Note: the PDK is modified. The flow below ran on IHP SG13G2 with a modified .lib file, in which the cells' delays, pin capacitances and power were randomly rescaled. The results are therefore not those of the original IHP SG13G2. The other PDK files (.lef, .gds, wire RC) are unchanged.

## config.mk

```make
export PLATFORM = ihp-sg13g2
export DESIGN_NAME = reservation_station
export DESIGN_NICKNAME = d
export VERILOG_FILES = /design/src/rtl/sys_defs_pkg.sv /design/src/rtl/reservation_station_select.sv /design/src/rtl/reservation_station.sv
export SDC_FILE = /design/constraint.sdc
export NUM_CORES = 2
export LEC_CHECK = 0
export ABC_AREA = 1
export ABC_CLOCK_PERIOD_IN_PS = 2700
export BUFFER_PORTS_ARGS = -buffer_cell sg13g2_buf_2
export CORE_MARGIN = 25
export CORE_UTILIZATION = 60
export DETAILED_ROUTE_END_ITERATION = 8
export LIB_FILES = /design/modified/sg13g2_stdcell_typ_1p20V_25C.lib
export PLACE_DENSITY_LB_ADDON = 0.3
export SYNTH_ARGS = -nofsm -noshare
export SYNTH_HDL_FRONTEND = slang
export SYNTH_HIERARCHICAL = 1
export SYNTH_SLANG_ARGS = --single-unit
```

## constraint.sdc

```tcl
create_clock -name clock -period 2.7 [get_ports clock]
set_clock_uncertainty 0.05 [all_clocks]
set_input_delay 0.135 -clock clock [delete_from_list [all_inputs] [get_ports clock]]
set_output_delay 0.135 -clock clock [all_outputs]
set_load 0.02 [all_outputs]
```

## src/rtl/sys_defs_pkg.sv

```systemverilog
// sys_defs: shared types and constants for the out-of-order core.
//   INST              decoded instruction word
//   MAPTABLE_PACKET   rename tag plus ready bit from the register map table
//   RS_ENTRY          one reservation station slot
//   RS_ISSUE_PACKET   payload handed to the execute stage on issue
//   RS_SIZE_DEFAULT   default reservation station depth
package sys_defs;

   localparam logic TRUE  = 1'b1;
   localparam logic FALSE = 1'b0;

   localparam int ROB_TAG_LEN     = 5;
   localparam int RS_SIZE_DEFAULT = 8;

   typedef logic [31:0]            INST;
   typedef logic [ROB_TAG_LEN-1:0] ROB_TAG;

   typedef struct packed {
      ROB_TAG rob_tag;
      logic   rob_tag_ready;
   } MAPTABLE_PACKET;

   typedef struct packed {
      logic        valid;
      INST         inst;
      logic [31:0] pc;
      ROB_TAG      rob_tag;
      ROB_TAG      rs1_tag;
      logic        rs1_ready;
      ROB_TAG      rs2_tag;
      logic        rs2_ready;
   } RS_ENTRY;

   typedef struct packed {
      INST         inst;
      logic [31:0] pc;
      ROB_TAG      rob_tag;
      ROB_TAG      rs1_tag;
      ROB_TAG      rs2_tag;
   } RS_ISSUE_PACKET;

   // Tag 0 means "value in the register file", so it never matches a broadcast.
   function automatic logic tag_hit(input logic wb_valid, input ROB_TAG wb_tag,
                                    input ROB_TAG tag);
      return wb_valid && (wb_tag != '0) && (wb_tag == tag);
   endfunction

endpackage

```

## src/rtl/reservation_station_select.sv

```systemverilog
// rs_select: priority picker.
//   req    in   N     candidate vector
//   age    in   NxN   age[j][i]=1 means entry j is older than entry i
//   valid  out  1     some request is set
//   index  out  IDX   chosen entry
// Picks the lowest index among requests with no older requester; with age tied
// to zero this degenerates to a plain lowest-index priority encoder.
module rs_select #(
   parameter int N   = 8,
   parameter int IDX = $clog2(N)
) (
   input  logic [N-1:0]        req,
   input  logic [N-1:0][N-1:0] age,
   output logic                valid,
   output logic [IDX-1:0]      index
);

   logic [N-1:0] eligible;

   always_comb begin
      eligible = '0;
      for (int i = 0; i < N; i++) begin
         eligible[i] = req[i];
         for (int j = 0; j < N; j++) begin
            if (req[j] && age[j][i]) eligible[i] = 1'b0;
         end
      end
      valid = |req;
      index = '0;
      for (int i = N - 1; i >= 0; i--) begin
         if (eligible[i]) index = IDX'(i);
      end
   end

endmodule

```

## src/rtl/reservation_station.sv

```systemverilog
// reservation_station: out-of-order issue buffer between dispatch and execute.
//   clock, reset                 clock; synchronous active-high reset
//   dispatch_*, uses_rs1/2       new instruction and its operand rename packets
//   full, count                  registered occupancy
//   wb_valid, wb_rob_tag         writeback broadcast used for wakeup
//   issue_ready/valid/packet     one issue per cycle to the execute stage
//   flush                        squash every entry at the next edge
// Build option: define RS_OLDEST_FIRST_EN to select the oldest ready entry via
// an age matrix; otherwise the lowest-index ready entry is selected.
module reservation_station
   import sys_defs::*;
#(
   parameter int RS_SIZE = RS_SIZE_DEFAULT,
   parameter int IDX_LEN = $clog2(RS_SIZE)
) (
   input  logic                   clock,
   input  logic                   reset,
   input  logic                   dispatch_valid,
   input  INST                    dispatch_inst,
   input  logic [31:0]            dispatch_pc,
   input  logic [ROB_TAG_LEN-1:0] dispatch_rob_tag,
   input  MAPTABLE_PACKET         dispatch_rs1,
   input  MAPTABLE_PACKET         dispatch_rs2,
   input  logic                   uses_rs1,
   input  logic                   uses_rs2,
   output logic                   full,
   output logic [IDX_LEN:0]       count,
   input  logic                   wb_valid,
   input  logic [ROB_TAG_LEN-1:0] wb_rob_tag,
   input  logic                   issue_ready,
   output logic                   issue_valid,
   output RS_ISSUE_PACKET         issue_packet,
   input  logic                   flush
);

   RS_ENTRY entries_q [RS_SIZE];
   RS_ENTRY entries_d [RS_SIZE];

   logic [RS_SIZE-1:0]              valid_vec, ready_vec, free_vec;
   logic [RS_SIZE-1:0][RS_SIZE-1:0] age;
   logic [IDX_LEN-1:0]              issue_idx, alloc_idx;
   logic                            free_valid, alloc_fire, issue_fire;
   logic [IDX_LEN:0]                count_q, count_d;
   logic                            full_q;

   always_comb begin
      for (int i = 0; i < RS_SIZE; i++) begin
         valid_vec[i] = entries_q[i].valid;
         ready_vec[i] = entries_q[i].valid && entries_q[i].rs1_ready && entries_q[i].rs2_ready;
      end
      free_vec = ~valid_vec;
   end

   rs_select #(.N(RS_SIZE), .IDX(IDX_LEN)) u_issue_select (
      .req   (ready_vec),
      .age   (age),
      .valid (issue_valid),
      .index (issue_idx)
   );

   rs_select #(.N(RS_SIZE), .IDX(IDX_LEN)) u_alloc_select (
      .req   (free_vec),
      .age   ('0),
      .valid (free_valid),
      .index (alloc_idx)
   );

   // Slots freed by this cycle's issue are not reusable until the next cycle.
   assign alloc_fire = dispatch_valid && !full_q && free_valid && !flush;
   assign issue_fire = issue_valid && issue_ready;

   always_comb begin
      issue_packet = '0;
      if (issue_valid) begin
         issue_packet.inst    = entries_q[issue_idx].inst;
         issue_packet.pc      = entries_q[issue_idx].pc;
         issue_packet.rob_tag = entries_q[issue_idx].rob_tag;
         issue_packet.rs1_tag = entries_q[issue_idx].rs1_tag;
         issue_packet.rs2_tag = entries_q[issue_idx].rs2_tag;
      end
   end

   always_comb begin
      for (int i = 0; i < RS_SIZE; i++) begin
         entries_d[i] = entries_q[i];
         if (entries_q[i].valid) begin
            if (tag_hit(wb_valid, wb_rob_tag, entries_q[i].rs1_tag)) entries_d[i].rs1_ready = TRUE;
            if (tag_hit(wb_valid, wb_rob_tag, entries_q[i].rs2_tag)) entries_d[i].rs2_ready = TRUE;
         end
      end
      if (issue_fire) entries_d[issue_idx].valid = FALSE;
      if (alloc_fire) begin
         entries_d[alloc_idx].valid     = TRUE;
         entries_d[alloc_idx].inst      = dispatch_inst;
         entries_d[alloc_idx].pc        = dispatch_pc;
         entries_d[alloc_idx].rob_tag   = dispatch_rob_tag;
         entries_d[alloc_idx].rs1_tag   = dispatch_rs1.rob_tag;
         entries_d[alloc_idx].rs2_tag   = dispatch_rs2.rob_tag;
         entries_d[alloc_idx].rs1_ready = dispatch_rs1.rob_tag_ready || !uses_rs1
                                          || (dispatch_rs1.rob_tag == '0)
                                          || tag_hit(wb_valid, wb_rob_tag, dispatch_rs1.rob_tag);
         entries_d[alloc_idx].rs2_ready = dispatch_rs2.rob_tag_ready || !uses_rs2
                                          || (dispatch_rs2.rob_tag == '0)
                                          || tag_hit(wb_valid, wb_rob_tag, dispatch_rs2.rob_tag);
      end
      if (flush) begin
         for (int i = 0; i < RS_SIZE; i++) entries_d[i].valid = FALSE;
      end
      count_d = '0;
      for (int i = 0; i < RS_SIZE; i++) begin
         count_d = count_d + (IDX_LEN + 1)'(entries_d[i].valid);
      end
   end

   always_ff @(posedge clock) begin
      if (reset) begin
         for (int i = 0; i < RS_SIZE; i++) entries_q[i] <= '0;
         count_q <= '0;
         full_q  <= FALSE;
      end else begin
         for (int i = 0; i < RS_SIZE; i++) entries_q[i] <= entries_d[i];
         count_q <= count_d;
         full_q  <= (count_d == (IDX_LEN + 1)'(RS_SIZE));
      end
   end

   assign count = count_q;
   assign full  = full_q;

`ifdef RS_OLDEST_FIRST_EN
   // age_q[r][c]=1: entry r was allocated before entry c. Rows of invalid
   // entries may hold stale bits; the picker masks them with the request vector.
   logic [RS_SIZE-1:0][RS_SIZE-1:0] age_q;

   always_ff @(posedge clock) begin
      if (reset) begin
         age_q <= '0;
      end else if (alloc_fire) begin
         age_q[alloc_idx] <= '0;
         for (int r = 0; r < RS_SIZE; r++) begin
            if ((r != int'(alloc_idx)) && valid_vec[r]) age_q[r][alloc_idx] <= 1'b1;
         end
      end
   end

   assign age = age_q;
`else
   assign age = '0;
`endif

endmodule

```

## ihp-sg13g2_excerpts/config.mk

```make
# Excerpt of ihp-sg13g2/config.mk
# A value set with ?= is a default, which the design's own settings replace.
export DONT_USE_CELLS += \
sg13g2_lgcp_1 \
sg13g2_sighold \
sg13g2_slgcp_1 \
sg13g2_dfrbp_2
export IO_PLACER_V ?= Metal2
export IO_PLACER_H ?= Metal3
export CORE_MARGIN ?= 17.5
export PLACE_DENSITY ?= 0.65
export MIN_ROUTING_LAYER    ?= Metal2
export MAX_ROUTING_LAYER    ?= Metal5
```

## ihp-sg13g2_excerpts/tech.lef

```lef
# Excerpt of ihp-sg13g2/lef/sg13g2_tech.lef
LAYER Metal1
  TYPE ROUTING ;
  DIRECTION HORIZONTAL ;
  PITCH 0.42 ;
  WIDTH 0.16 ;
END Metal1
LAYER Metal2
  TYPE ROUTING ;
  DIRECTION VERTICAL ;
  PITCH 0.48 ;
  WIDTH 0.20 ;
END Metal2
LAYER Metal3
  TYPE ROUTING ;
  DIRECTION HORIZONTAL ;
  PITCH 0.42 ;
  WIDTH 0.20 ;
END Metal3
LAYER Metal4
  TYPE ROUTING ;
  DIRECTION VERTICAL ;
  PITCH 0.48 ;
  WIDTH 0.20 ;
END Metal4
LAYER Metal5
  TYPE ROUTING ;
  DIRECTION HORIZONTAL ;
  PITCH 0.42 ;
  WIDTH 0.20 ;
END Metal5
# Excerpt of ihp-sg13g2/lef/sg13g2_stdcell.lef
SITE CoreSite
  CLASS CORE ;
  SIZE 0.48 BY 3.78 ;
END CoreSite
```

## ihp-sg13g2_excerpts/setRC.tcl

```tcl
# Excerpt of ihp-sg13g2/setRC.tcl
# Resistance in kohm and capacitance in pF, per um of wire. Final timing uses extracted values instead.
set_layer_rc -layer Metal2 -resistance 2.53519E-03 -capacitance 1.69121E-04
set_layer_rc -layer Metal3 -resistance 1.54329E-03 -capacitance 1.82832E-04
set_layer_rc -layer Metal4 -resistance 6.31424E-04 -capacitance 1.66454E-04
set_layer_rc -layer Metal5 -resistance 6.84051E-04 -capacitance 8.57431E-05
set_wire_rc -signal -resistance 2.07259E-03 -capacitance 1.73072E-04
set_wire_rc -clock -resistance 2.48603E-03 -capacitance 1.44812E-04
```

## ihp-sg13g2_excerpts/modified/cells.lib

```liberty
/* modified .lib (not the original values) */
/* Excerpt of the modified library that the flow read. Cells: for some kinds of gate, the type with
   the most total area after synthesis. It also covers part of the worst setup path after synthesis.
   Delay tables are given for some arcs of that path, cut to the rows and columns near its slews and
   loads. Further tables are examples, with their first few index points only. Other cells,
   attributes and tables are omitted. */
/* /design/modified/sg13g2_stdcell_typ_1p20V_25C.lib (modified) */
library (sg13g2_stdcell_typ_1p20V_25C) {
  delay_model : table_lookup;
  capacitive_load_unit (1,pf);
  leakage_power_unit : "1pW";
  time_unit : "1ns";
  voltage_unit : "1V";
  nom_voltage : 1.2;
  power_lut_template (POWER_7x7ds1) {
    variable_1 : input_transition_time;
    variable_2 : total_output_net_capacitance;
  }
  lu_table_template (TIMING_DELAY_7x7ds1) {
    variable_1 : input_net_transition;
    variable_2 : total_output_net_capacitance;
  }
  power_lut_template (passive_POWER_7x1ds1) {
    variable_1 : input_transition_time;
  }
  cell (sg13g2_a21oi_1) {
    area : 9.072;
    cell_leakage_power : 48.0803;
    pin (Y) {
      direction : "output";
      function : "!((A1*A2)+B1)";
      timing () {
        related_pin : "A1";
        timing_sense : negative_unate;
        timing_type : combinational;
        cell_rise (TIMING_DELAY_7x7ds1) {
          index_1 ("0.0186, 0.0966, 0.174");
          index_2 ("0.001, 0.0234");
          values ( \
            "0.041281, 0.157259", \
            "0.0639301, 0.185823", \
            "0.0763282, 0.209838" \
          );
        }
      }
      internal_power () {
        related_pin : "B1";
        rise_power (POWER_7x7ds1) {
          index_1 ("0.0186, 0.0966, 0.174");
          index_2 ("0.001, 0.0234");
          values ( \
            "0.00216068, 0.00259179", \
            "0.00210341, 0.00235201", \
            "0.00225179, 0.00227825" \
          );
        }
      }
    }
    pin (A1) {
      direction : "input";
      capacitance : 0.0037674;
      rise_capacitance : 0.0037324;
      fall_capacitance : 0.0038024;
    }
    pin (A2) {
      direction : "input";
      capacitance : 0.00381186;
      rise_capacitance : 0.00386977;
      fall_capacitance : 0.00375395;
    }
    pin (B1) {
      direction : "input";
      capacitance : 0.00359786;
      rise_capacitance : 0.003686;
      fall_capacitance : 0.00350974;
    }
  }
  cell (sg13g2_and3_1) {
    area : 12.7008;
    cell_leakage_power : 83.5973;
    pin (X) {
      direction : "output";
      function : "(A*B*C)";
      timing () {
        related_pin : "A";
        timing_sense : positive_unate;
        timing_type : combinational;
        cell_rise (TIMING_DELAY_7x7ds1) {
          index_1 ("0.0186, 0.0966, 0.174");
          index_2 ("0.001, 0.0234");
          values ( \
            "0.0647283, 0.119166", \
            "0.087624, 0.142429", \
            "0.104291, 0.160201" \
          );
        }
      }
    }
    pin (A) {
      direction : "input";
      capacitance : 0.00253572;
      rise_capacitance : 0.0025286;
      fall_capacitance : 0.00254283;
    }
    pin (B) {
      direction : "input";
      capacitance : 0.00251441;
      rise_capacitance : 0.00255653;
      fall_capacitance : 0.00247229;
    }
    pin (C) {
      direction : "input";
      capacitance : 0.00252248;
      rise_capacitance : 0.00257661;
      fall_capacitance : 0.00246835;
    }
  }
  cell (sg13g2_buf_1) {
    area : 7.2576;
    cell_leakage_power : 51.849;
    pin (X) {
      direction : "output";
      function : "A";
    }
    pin (A) {
      direction : "input";
      capacitance : 0.00217285;
      rise_capacitance : 0.00220102;
      fall_capacitance : 0.00214469;
    }
  }
  cell (sg13g2_buf_16) {
    area : 45.36;
    pin (X) {
      direction : "output";
      function : "A";
      timing () {
        related_pin : "A";
        timing_sense : positive_unate;
        timing_type : combinational;
        cell_rise (TIMING_DELAY_7x7ds1) {
          index_1 ("0.174, 0.3294, 0.6408");
          index_2 ("0.001, 0.3744");
          values ( \
            "0.0873392, 0.144454", \
            "0.113614, 0.173879", \
            "0.149724, 0.217562" \
          );
        }
      }
    }
    pin (A) {
      direction : "input";
      capacitance : 0.0163679;
      rise_capacitance : 0.0166424;
      fall_capacitance : 0.0160934;
    }
  }
  cell (sg13g2_dfrbpq_1) {
    area : 48.9888;
    cell_leakage_power : 372.677;
    pin (Q) {
      direction : "output";
      function : "IQ";
      timing () {
        related_pin : "CLK";
        timing_sense : non_unate;
        timing_type : rising_edge;
        cell_rise (TIMING_DELAY_7x7ds1) {
          index_1 ("0.0186, 0.0966");
          index_2 ("0.001, 0.0234");
          values ( \
            "0.115671, 0.163951", \
            "0.143473, 0.192179" \
          );
        }
      }
    }
    pin (CLK) {
      direction : "input";
      capacitance : 0.00360058;
      rise_capacitance : 0.00386016;
      fall_capacitance : 0.00329775;
      internal_power () {
        rise_power (passive_POWER_7x1ds1) {
          index_1 ("0.0186, 0.0966, 0.174");
          values ( \
            "0.00718042, 0.00692933, 0.00694648" \
          );
        }
      }
    }
    pin (D) {
      direction : "input";
      capacitance : 0.00184551;
      rise_capacitance : 0.00183239;
      fall_capacitance : 0.00185864;
    }
    pin (RESET_B) {
      direction : "input";
      capacitance : 0.00661266;
      rise_capacitance : 0.00662557;
      fall_capacitance : 0.00660189;
    }
    ff (IQ,IQN) {
      clear : "RESET_B'";
      clocked_on : "CLK";
      next_state : "D";
    }
  }
  cell (sg13g2_inv_1) {
    area : 5.4432;
    cell_leakage_power : 25.2013;
    pin (Y) {
      direction : "output";
      function : "!(A)";
      timing () {
        related_pin : "A";
        timing_sense : negative_unate;
        timing_type : combinational;
        cell_fall (TIMING_DELAY_7x7ds1) {
          index_1 ("0.0186, 0.0966");
          index_2 ("0.001, 0.0234, 0.039");
          values ( \
            "0.0165036, 0.059883, 0.0884846", \
            "0.0329379, 0.0978155, 0.12905" \
          );
        }
      }
    }
    pin (A) {
      direction : "input";
      capacitance : 0.00338359;
      rise_capacitance : 0.00344466;
      fall_capacitance : 0.00332254;
    }
  }
  cell (sg13g2_nand2_1) {
    area : 7.2576;
    cell_leakage_power : 63.3716;
    pin (Y) {
      direction : "output";
      function : "!(A*B)";
    }
    pin (A) {
      direction : "input";
      capacitance : 0.00360741;
      rise_capacitance : 0.00365955;
      fall_capacitance : 0.00355528;
    }
    pin (B) {
      direction : "input";
      capacitance : 0.00372265;
      rise_capacitance : 0.00387004;
      fall_capacitance : 0.00357525;
    }
  }
  cell (sg13g2_nand2_2) {
    area : 10.8864;
    pin (Y) {
      direction : "output";
      function : "!(A*B)";
      timing () {
        related_pin : "A";
        timing_sense : negative_unate;
        timing_type : combinational;
        cell_fall (TIMING_DELAY_7x7ds1) {
          index_1 ("0.0186, 0.0966, 0.174");
          index_2 ("0.001, 0.0468");
          values ( \
            "0.0163778, 0.0758073", \
            "0.0287119, 0.100232", \
            "0.035671, 0.121447" \
          );
        }
      }
    }
    pin (A) {
      direction : "input";
      capacitance : 0.00698952;
      rise_capacitance : 0.00710528;
      fall_capacitance : 0.00687379;
    }
    pin (B) {
      direction : "input";
      capacitance : 0.00714141;
      rise_capacitance : 0.00744039;
      fall_capacitance : 0.00684244;
    }
  }
  cell (sg13g2_nor3_1) {
    area : 9.072;
    cell_leakage_power : 51.3454;
    pin (Y) {
      direction : "output";
      function : "!(A+B+C)";
      timing () {
        related_pin : "A";
        timing_sense : negative_unate;
        timing_type : combinational;
        cell_rise (TIMING_DELAY_7x7ds1) {
          index_1 ("0.0186, 0.0966");
          index_2 ("0.001, 0.0234, 0.039");
          values ( \
            "0.0614133, 0.220482, 0.329714", \
            "0.081872, 0.242387, 0.351962" \
          );
        }
      }
    }
    pin (A) {
      direction : "input";
      capacitance : 0.00406482;
      rise_capacitance : 0.00400968;
      fall_capacitance : 0.00411996;
    }
    pin (B) {
      direction : "input";
      capacitance : 0.00408005;
      rise_capacitance : 0.00406708;
      fall_capacitance : 0.00409304;
    }
    pin (C) {
      direction : "input";
      capacitance : 0.00391333;
      rise_capacitance : 0.00401784;
      fall_capacitance : 0.00380881;
    }
  }
  cell (sg13g2_o21ai_1) {
    area : 9.072;
    cell_leakage_power : 83.5824;
    pin (Y) {
      direction : "output";
      function : "!((A1+A2)*B1)";
      timing () {
        related_pin : "A1";
        timing_sense : negative_unate;
        timing_type : combinational;
        cell_rise (TIMING_DELAY_7x7ds1) {
          index_1 ("0.0186, 0.0966");
          index_2 ("0.001, 0.0234");
          values ( \
            "0.0701836, 0.234808", \
            "0.100116, 0.268834" \
          );
        }
      }
      internal_power () {
        related_pin : "B1";
        rise_power (POWER_7x7ds1) {
          index_1 ("0.0186, 0.0966");
          index_2 ("0.001, 0.0234");
          values ( \
            "0.00112199, 0.00146223", \
            "0.00102038, 0.00130586" \
          );
        }
      }
    }
    pin (A1) {
      direction : "input";
      capacitance : 0.00404586;
      rise_capacitance : 0.00415702;
      fall_capacitance : 0.0039347;
    }
    pin (A2) {
      direction : "input";
      capacitance : 0.00400872;
      rise_capacitance : 0.00423305;
      fall_capacitance : 0.00378439;
    }
    pin (B1) {
      direction : "input";
      capacitance : 0.00385156;
      rise_capacitance : 0.00395954;
      fall_capacitance : 0.00374357;
    }
  }
  cell (sg13g2_or2_1) {
    area : 9.072;
    cell_leakage_power : 96.5118;
    pin (X) {
      direction : "output";
      function : "(A+B)";
      timing () {
        related_pin : "B";
        timing_sense : positive_unate;
        timing_type : combinational;
        cell_fall (TIMING_DELAY_7x7ds1) {
          index_1 ("0.0186, 0.0966, 0.174");
          index_2 ("0.001, 0.0234");
          values ( \
            "0.0782748, 0.137223", \
            "0.107359, 0.167095", \
            "0.127987, 0.189102" \
          );
        }
      }
    }
    pin (A) {
      direction : "input";
      capacitance : 0.00251812;
      rise_capacitance : 0.00250849;
      fall_capacitance : 0.00252775;
    }
    pin (B) {
      direction : "input";
      capacitance : 0.00234306;
      rise_capacitance : 0.00239594;
      fall_capacitance : 0.00229018;
    }
  }
  cell (sg13g2_tiehi) {
    area : 7.2576;
    cell_leakage_power : 30.775;
    pin (L_HI) {
      direction : "output";
      function : "1";
    }
  }
  cell (sg13g2_xnor2_1) {
    area : 14.5152;
    cell_leakage_power : 116.86;
    pin (Y) {
      direction : "output";
      function : "!(A^B)";
      timing () {
        related_pin : "A";
        timing_sense : non_unate;
        timing_type : combinational;
        cell_rise (TIMING_DELAY_7x7ds1) {
          index_1 ("0.0186, 0.0966, 0.174");
          index_2 ("0.001, 0.0234, 0.039");
          values ( \
            "0.0429729, 0.147268, 0.218314", \
            "0.0647309, 0.172681, 0.244014", \
            "0.0782473, 0.19463, 0.26658" \
          );
        }
      }
    }
    pin (A) {
      direction : "input";
      capacitance : 0.00573423;
      rise_capacitance : 0.00576808;
      fall_capacitance : 0.00570037;
    }
    pin (B) {
      direction : "input";
      capacitance : 0.00519008;
      rise_capacitance : 0.0052118;
      fall_capacitance : 0.00516835;
    }
  }
}
```

(results with the modified .lib)
# After elaboration in Yosys (flattened, before gate mapping)
# Memories as Yosys holds them, arrays and structs flattened.
# Index checks and enable logic that the tools add are counted.
[op_classes] addsub=7 order_cmp=4 eq_ne=19 n_mux=97 bitwise_logic=11 reduce_logical=56
[ops] cell="bitwise mux 656 bit" count=9
[ops] cell="demux 82 bit (select 3 bit)" count=9
[ops] cell="two-way mux 656 bit" count=2
[ops] cell="two-way mux 82 bit" count=10
[ops] cell="equality test 5 bit" count=18
[ops] cell="two-way mux 81 bit" count=1
[ops] cell="two-way mux 79 bit" count=1
[ops] cell="two-way mux 49 bit" count=1
[ops] cell="two-way mux 3 bit" count=16
[ops] cell="two-way mux 1 bit" count=44
[ops] cell="logical AND 1 bit" count=41
[ops] cell="two-way mux 17 bit" count=1
[ops] cell="adder 4 x 1 -> 4 bit" count=4
[ops] cell="OR reduction 8 bit" count=2
[ops] cell="two-way mux 12 bit" count=1
[ops] cell="zero test 5 bit" count=2
[ops] cell="greater-or-equal comparator 4 bit (second input constant)" count=2
[ops] cell="less-than comparator 4 x 1 -> 1 bit (second input constant)" count=2
[ops] cell="NOT 3 -> 4 bit" count=2
[ops] cell="NOT 8 bit" count=1
[ops] cell="OR 1 bit" count=8
[ops] cell="two-way mux 7 bit" count=1
[ops] cell="logical OR 1 bit" count=6
[ops] cell="two-way mux 6 bit" count=1
[ops] cell="6 further kinds" count=9
[word_totals] register_bits=5 mem_bits_rw=656 output_inout_bits=85 word_cells=197 n_memories=1
[mem_list] name="entries_q" depth=8 width=82 rd=9 rd_clocked_by_memory_dff=0 write_ports=8 line="reservation_station.sv:36" source="RS_ENTRY entries_q [RS_SIZE];"

# Longest topological paths before layout
# An unclocked memory read counts as a cell.
[logic_depth] depth_word=36 ltp_mapped=45 mapped_depth_nobuf=40

# By module
# The synthesis kept the hierarchy.
[modules_own_cells] module="reservation_station" n_inst=1 cells_per_inst=4094 area_each_um2=61074.5 seq_area_each_um2=32332.6
[modules_own_cells] module="rs_select" n_inst=2 cells_per_inst=136 area_each_um2=1295.5 seq_area_each_um2=0.0

# Worst setup path before layout
# OpenSTA, ideal clock, no wires.
[synth_path] path_type="flip-flop to flip-flop" from="mem entries_q[2][81] (netlist name)" to="reg count_q[2], in the netlist count[2]" setup_time_ns=0.084 arrival_time_ns=1.816 path_slack_ns=0.750 path_stages_with_launch=40 path_buffers=6 cell_sequence="dfrbpq_1 buf_1 inv_1 nor3_1 buf_16 nor2b_2 nand4_1 or2_1 nand2_1 inv_2 nand2_2 nand2_2 inv_2 buf_8 nand2_2 buf_8 inv_4 buf_8 [... 4 more ...] nand3_1 nand2_2 nand2_2 nand2_1 nand2_2 nand2_1 nand2_2 nand2_2 nand2_2 nand3_1 buf_8 nand3_1 inv_2 nand3_1 nand2_1 nand2_1 nand2_2 inv_2"
[synth_rtl] item="from (decl)" line="reservation_station.sv:36"
[synth_rtl] item="to (signal assigned)" line="reservation_station.sv:122" source="count_q <= count_d;"
[synth_rtl] item="to (decl)" line="reservation_station.sv:43" source="logic [IDX_LEN:0] count_q, count_d;"

# Use of the excerpt's cells after synthesis
[synth_cell_usage] cell="dfrbpq_1" count=660 area_um2=32332.6
[synth_cell_usage] cell="o21ai_1" count=710 area_um2=6441.1
[synth_cell_usage] cell="a21oi_1" count=703 area_um2=6377.6
[synth_cell_usage] cell="inv_1" count=713 area_um2=3881.0
[synth_cell_usage] cell="nand2_1" count=532 area_um2=3861.0
[synth_cell_usage] cell="buf_1" count=398 area_um2=2888.5
[synth_cell_usage] cell="xnor2_1" count=52 area_um2=754.8
[synth_cell_usage] cell="nand2_2" count=39 area_um2=424.6
[synth_cell_usage] cell="nor3_1" count=42 area_um2=381.0
[synth_cell_usage] cell="buf_16" count=4 area_um2=181.4
[synth_cell_usage] cell="or2_1" count=6 area_um2=54.4
[synth_cell_usage] cell="and3_1" count=4 area_um2=50.8
[synth_cell_usage] cell="tiehi" count=1 area_um2=7.3
[synth_cell_usage] cell="other types (21)" count=502 area_um2=6029.3
[synth_cell_usage] cell="all cells" count=4366 area_um2=63665.5

# Slew, load and delay along the worst setup path after synthesis
# OpenSTA, ideal clock, no wires.
[synth_launch] path_type="flip-flop to flip-flop" launch_clock_arrival_ns=0.0000
[synth_arcs] cell="dfrbpq_1" pins="CLK->Q" edges="rise->rise" input_transition_ns=0.0000 load_cap_pF=0.0022 cell_delay_ns=0.1116 out_arrival_ns=0.1116
[synth_arcs] cell="buf_1" pins="A->X" edges="rise->rise" input_transition_ns=0.0161 load_cap_pF=0.0152 cell_delay_ns=0.0667 out_arrival_ns=0.1784
[synth_arcs] cell="inv_1" pins="A->Y" edges="rise->fall" input_transition_ns=0.0526 load_cap_pF=0.0202 cell_delay_ns=0.0689 out_arrival_ns=0.2473
[synth_arcs] cell="nor3_1" pins="A->Y" edges="fall->rise" input_transition_ns=0.0597 load_cap_pF=0.0166 cell_delay_ns=0.1838 out_arrival_ns=0.4311
[synth_arcs] cell="buf_16" pins="A->X" edges="rise->rise" input_transition_ns=0.1941 load_cap_pF=0.0333 cell_delay_ns=0.0957 out_arrival_ns=0.5268
[synth_arcs] cell="nor2b_2" pins="B_N->Y" edges="rise->rise" input_transition_ns=0.0227 load_cap_pF=0.0036 cell_delay_ns=0.0706 out_arrival_ns=0.5974
[synth_arcs] cell="nand4_1" pins="A->Y" edges="rise->fall" input_transition_ns=0.0275 load_cap_pF=0.0023 cell_delay_ns=0.0416 out_arrival_ns=0.6390
[synth_arcs] cell="or2_1" pins="B->X" edges="fall->fall" input_transition_ns=0.0387 load_cap_pF=0.0071 cell_delay_ns=0.1020 out_arrival_ns=0.7410
[synth_arcs] cell="nand2_1" pins="A->Y" edges="fall->rise" input_transition_ns=0.0365 load_cap_pF=0.0068 cell_delay_ns=0.0268 out_arrival_ns=0.7678
[synth_arcs] cell="inv_2" pins="A->Y" edges="rise->fall" input_transition_ns=0.0260 load_cap_pF=0.0105 cell_delay_ns=0.0255 out_arrival_ns=0.7934
[synth_arcs] cell="nand2_2" pins="B->Y" edges="fall->rise" input_transition_ns=0.0193 load_cap_pF=0.0071 cell_delay_ns=0.0198 out_arrival_ns=0.8132
[synth_arcs] cell="nand2_2" pins="A->Y" edges="rise->fall" input_transition_ns=0.0164 load_cap_pF=0.0066 cell_delay_ns=0.0232 out_arrival_ns=0.8364
[synth_arcs] cell="[... 16 more ...]"
[synth_arcs] cell="nand2_2" pins="A->Y" edges="rise->fall" input_transition_ns=0.0300 load_cap_pF=0.0104 cell_delay_ns=0.0308 out_arrival_ns=1.4184
[synth_arcs] cell="nand2_2" pins="A->Y" edges="fall->rise" input_transition_ns=0.0274 load_cap_pF=0.0071 cell_delay_ns=0.0187 out_arrival_ns=1.4371
[synth_arcs] cell="nand2_2" pins="A->Y" edges="rise->fall" input_transition_ns=0.0216 load_cap_pF=0.0143 cell_delay_ns=0.0343 out_arrival_ns=1.4714
[synth_arcs] cell="nand3_1" pins="A->Y" edges="fall->rise" input_transition_ns=0.0331 load_cap_pF=0.0084 cell_delay_ns=0.0308 out_arrival_ns=1.5022
[synth_arcs] cell="buf_8" pins="A->X" edges="rise->rise" input_transition_ns=0.0330 load_cap_pF=0.0151 cell_delay_ns=0.0506 out_arrival_ns=1.5528
[synth_arcs] cell="nand3_1" pins="B->Y" edges="rise->fall" input_transition_ns=0.0161 load_cap_pF=0.0137 cell_delay_ns=0.0761 out_arrival_ns=1.6289
[synth_arcs] cell="inv_2" pins="A->Y" edges="fall->rise" input_transition_ns=0.0796 load_cap_pF=0.0078 cell_delay_ns=0.0358 out_arrival_ns=1.6646
[synth_arcs] cell="nand3_1" pins="B->Y" edges="rise->fall" input_transition_ns=0.0286 load_cap_pF=0.0074 cell_delay_ns=0.0565 out_arrival_ns=1.7211
[synth_arcs] cell="nand2_1" pins="B->Y" edges="fall->rise" input_transition_ns=0.0508 load_cap_pF=0.0037 cell_delay_ns=0.0269 out_arrival_ns=1.7480
[synth_arcs] cell="nand2_1" pins="A->Y" edges="rise->fall" input_transition_ns=0.0204 load_cap_pF=0.0069 cell_delay_ns=0.0327 out_arrival_ns=1.7807
[synth_arcs] cell="nand2_2" pins="A->Y" edges="fall->rise" input_transition_ns=0.0301 load_cap_pF=0.0068 cell_delay_ns=0.0189 out_arrival_ns=1.7996
[synth_arcs] cell="inv_2" pins="A->Y" edges="rise->fall" input_transition_ns=0.0243 load_cap_pF=0.0019 cell_delay_ns=0.0163 out_arrival_ns=1.8159
[synth_capture] arrival_time_ns=1.8159 required_time_ns=2.5659 path_slack_ns=0.7500

(results with the modified .lib)
==> results_dict.tcl <==
set metrics [dict create \
    drtPass1Iterations 5 \
    drc 0 \
    hold_path_end "entries_q[4][22]" \
    worst_slack_ns 0.283 \
    wl_metal4_um 9500 \
    timing.rr.end "count[2]" \
    syn_avg_cell_area_um2 14.6 \
    drv_slew 0 \
    cts-root-buf "buf_16" \
    violations "max-fanout violations" \
    reg2reg_from "entries_q[5][81]" \
    relSlewSlack_pct 77.8 \
    coreArea_um2 104000 \
    ios 179 \
    synth_area_leader_cell "dfrbpq_1" \
    yosysWarnings 5 \
    clkTransAtPathRegs_ns 0.02 \
    netlist_area_um2 63700 \
    drt-wirelength-per-cell_um 26.3 \
    worstMarginPinSlew_ns 0.558 \
    synthDistinctLibCells 34 \
    drt_iter0_drc 2309 \
    combPwrFrac_pct 5.0 \
    yosys.area.top_type_share_pct 50.8 \
    drt-metal2-wl_um 74100 \
    critical_path_class "register to output pin" \
    synth.yosys.seq_area_share_pct 50.8 \
    finalNetCount 5631 \
    insertion_delay_ns 0.25 \
    swShare_pct 22.9 \
    rows 85 \
    cts_tree "built" \
    intPower_w 0.0136 \
    ys_seq_elements 660 \
    max-clock-path-buffers 3 \
    critPathRequiredTime_ns 2.52 \
    hpwl_um 110000 \
    ys_dominant_reg_cell "dfrbpq_1" \
    whs_path_depth 3 \
    drv_fanout 1 \
    start_util_pct 61.0 \
    fmax_mhz 414 \
    ant_nets 0 \
    antenna_found_initial 0 \
    setup_viol_count_final 0 \
    io_buffers 178 \
    ff2ff_path_depth 27 \
    yosysMostFrequentCell "inv_1" \
    maxCapViolCount 0 \
    critPathMaxFanout 8 \
    cts_sinks 660 \
    pre_cts_slack_ns 0.447 \
    p_clk_share_pct 45.5 \
    final-hold-violation-count 0 \
    cts_max_level 4 \
    status "complete, but fails checks" \
    track_usage_pct 13.1 \
    via_count 32800 \
    area_growth_pct 20.6 \
    holdCritPathClass "primary input to register" \
    grt_max_degree 17 \
    die_area_um2 141000 \
    cp.arrival_ns 2.23 \
    wirelength_um 146000 \
    tapCellCount 0 \
    p_per_area_nw_per_um2 230 \
    via_per_inst 5.91 \
    rsz0062_at_grt "false" \
    antenna_cells 0 \
    startpoint_type "register" \
    synth_commonest_cells "inv_1 (713), o21ai_1 (710), a21oi_1 (703), dfrbpq_1 (660), nand2_1 (532)" \
    synth.area.top_cells "dfrbpq_1 (51%), o21ai_1 (10%), a21oi_1 (10%), inv_1 (6.1%), nand2_1 (6.1%)" \
    route.metal3.wl_um 62100 \
    dpl_cell_area_um2 71100 \
    period_minus_slack_ns 2.42 \
    hold_start "dispatch_pc[5]" \
    r2r_slack_ns 0.54 \
    cts_buffers 100 \
    period_share_pct 89.5 \
    overflow 0 \
    design_area_um2 76800 \
    ir_worst_vdd_mv 7.85 \
    post-cts-setup-buffers 0 \
    tns_ns 0 \
    syn_inst 4366 \
    p_sw_w 0.00405 \
    grt_pass1_wl_um 222000 \
    globalplace.congestion 0.508 \
    die_y_um 376 \
    p_leak_nw 1210 \
    die_w_um 376 \
    worst_setup_path_end_kind "output pin" \
    grt_pass1_vias 31000 \
    drive_above_1_share_pct 7.03 \
    p_seq_share_pct 49.5 \
]
-- timing repair --
| action | in CTS | in global routing |
|---|---|---|
| hold buffers | 1 | 27 |
| hold endpoints to repair | 1 | 92 |
| gates resized for setup | 0 | 3 |
| endpoints found under the setup margin | 0 | 17 |
-- layout by cell type (no fill, tap or decap), drive strengths merged, types with 19 or more instances in the layout --
cell / count
xor2: 38
xnor2: 52
nand4: 39
o21ai: 710
nand3: 127
tielo: 128
nand2b: 19
nand2: 571
a21oi: 703
buf: 801
a221oi: 128
inv: 733
nor3: 42
dfrbpq: 660
tiehi: 660
a21o: 42
dlygate4sd3: 28
-- state kept, by name, indices dropped and copies added, names as in the netlist --
register / flops
count: 4
entries_q: 656
-- worst max path at each step --
stage,end,slack (ns),from
3_5_place_dp,issue_packet[19],0.45,entries_q[5][81]
5_1_grt,issue_packet[28],0.02,entries_q[6][81]
4_1_cts,issue_packet[19],0.13,entries_q[5][81]
2_1_floorplan,count[2],0.75,entries_q[2][81]
6_report,issue_packet[37],0.28,entries_q[6][81]
3_3_place_gp,issue_packet[19],0.48,entries_q[5][81]
-- cell type report --
| type | instances | area, um2 |
|---|---|---|
| repair buffers | 715 | 5830 |
| inverters | 733 | 4030 |
| tie cells | 788 | 5720 |
| multi-input cells | 2539 | 23700 |
| fillers | 4770 | 27600 |
| clock buffers | 114 | 5170 |
| flip-flops and latches | 660 | 32300 |
-- power by group through the flow --
stage / Clock [W] / Sequential [W] / Combinational (W)
CTS: 0.00804 / 0.00875 / 0.000833
finish: 0.00805 / 0.00875 / 0.000891
floorplan: 0 / 0.00879 / 0.000629
global route: 0.00839 / 0.00876 / 0.000991
detailed placement: 0 / 0.00880 / 0.000823
global placement: 0 / 0.00880 / 0.000802
-- per-layer routing --
| layer | share of wire, % | track usage [%] | up-vias |
|---|---|---|---|
| Metal1 | - | - | 16400 |
| Metal2 | 51 | 33.2 | 15000 |
| Metal3 | 43 | 20.0 | 1351 |
| Metal4 | 6.5 | 0.322 | 23 |
| Metal5 | 0.22 | 0.0550 | - |
-- metrics by stage --
stage	utilization (%)	std cells	hold WS (ns)	total power [W]
3_3_place_gp	68.1	5407	0.165	0.00960
6_report	73.5	5549	0.0866	0.0177
5_1_grt	73.5	5549	0.0105	0.0181
3_5_place_dp	68.1	5407	0.168	0.00963
2_1_floorplan	-	5152	0.128	0.00942
4_1_cts	73.1	5522	0.0125	0.0176
-- cells by family (layout without fill, tap and decap cells) --
logic type,Yosys count,in the layout,share of synthesized area (%)
AO/OA/AOI/OAI,1583,1583,23.9
buffers and inverters,1165,1562,12.0
AND/OR/NAND/NOR,866,866,11.2
flip-flops,660,660,50.8
XOR/XNOR,90,90,2.05
other,2,788,0.0228
-- worst max-delay path, cell delays in order, from the launching register on --
cell and delay, ns:
dfrbpq_1 0.16, inv_1 0.09, nor3_1 0.18, nand3_1 0.07, nor2_1 0.06, nand2_1 0.05, nand2_2 0.03, nand2_1 0.03
nand2_1 0.02, nand2_1 0.03, nand2_1 0.02, nand2_1 0.03, nand2_1 0.02, inv_1 0.08, inv_1 0.15, buf_1 0.23
buf_1 0.17, buf_1 0.20, a221oi_1 0.07, nand3_1 0.04, nand2_1 0.04, a21oi_1 0.12, buf_2 0.11
Power figures use the tool's default switching activity.
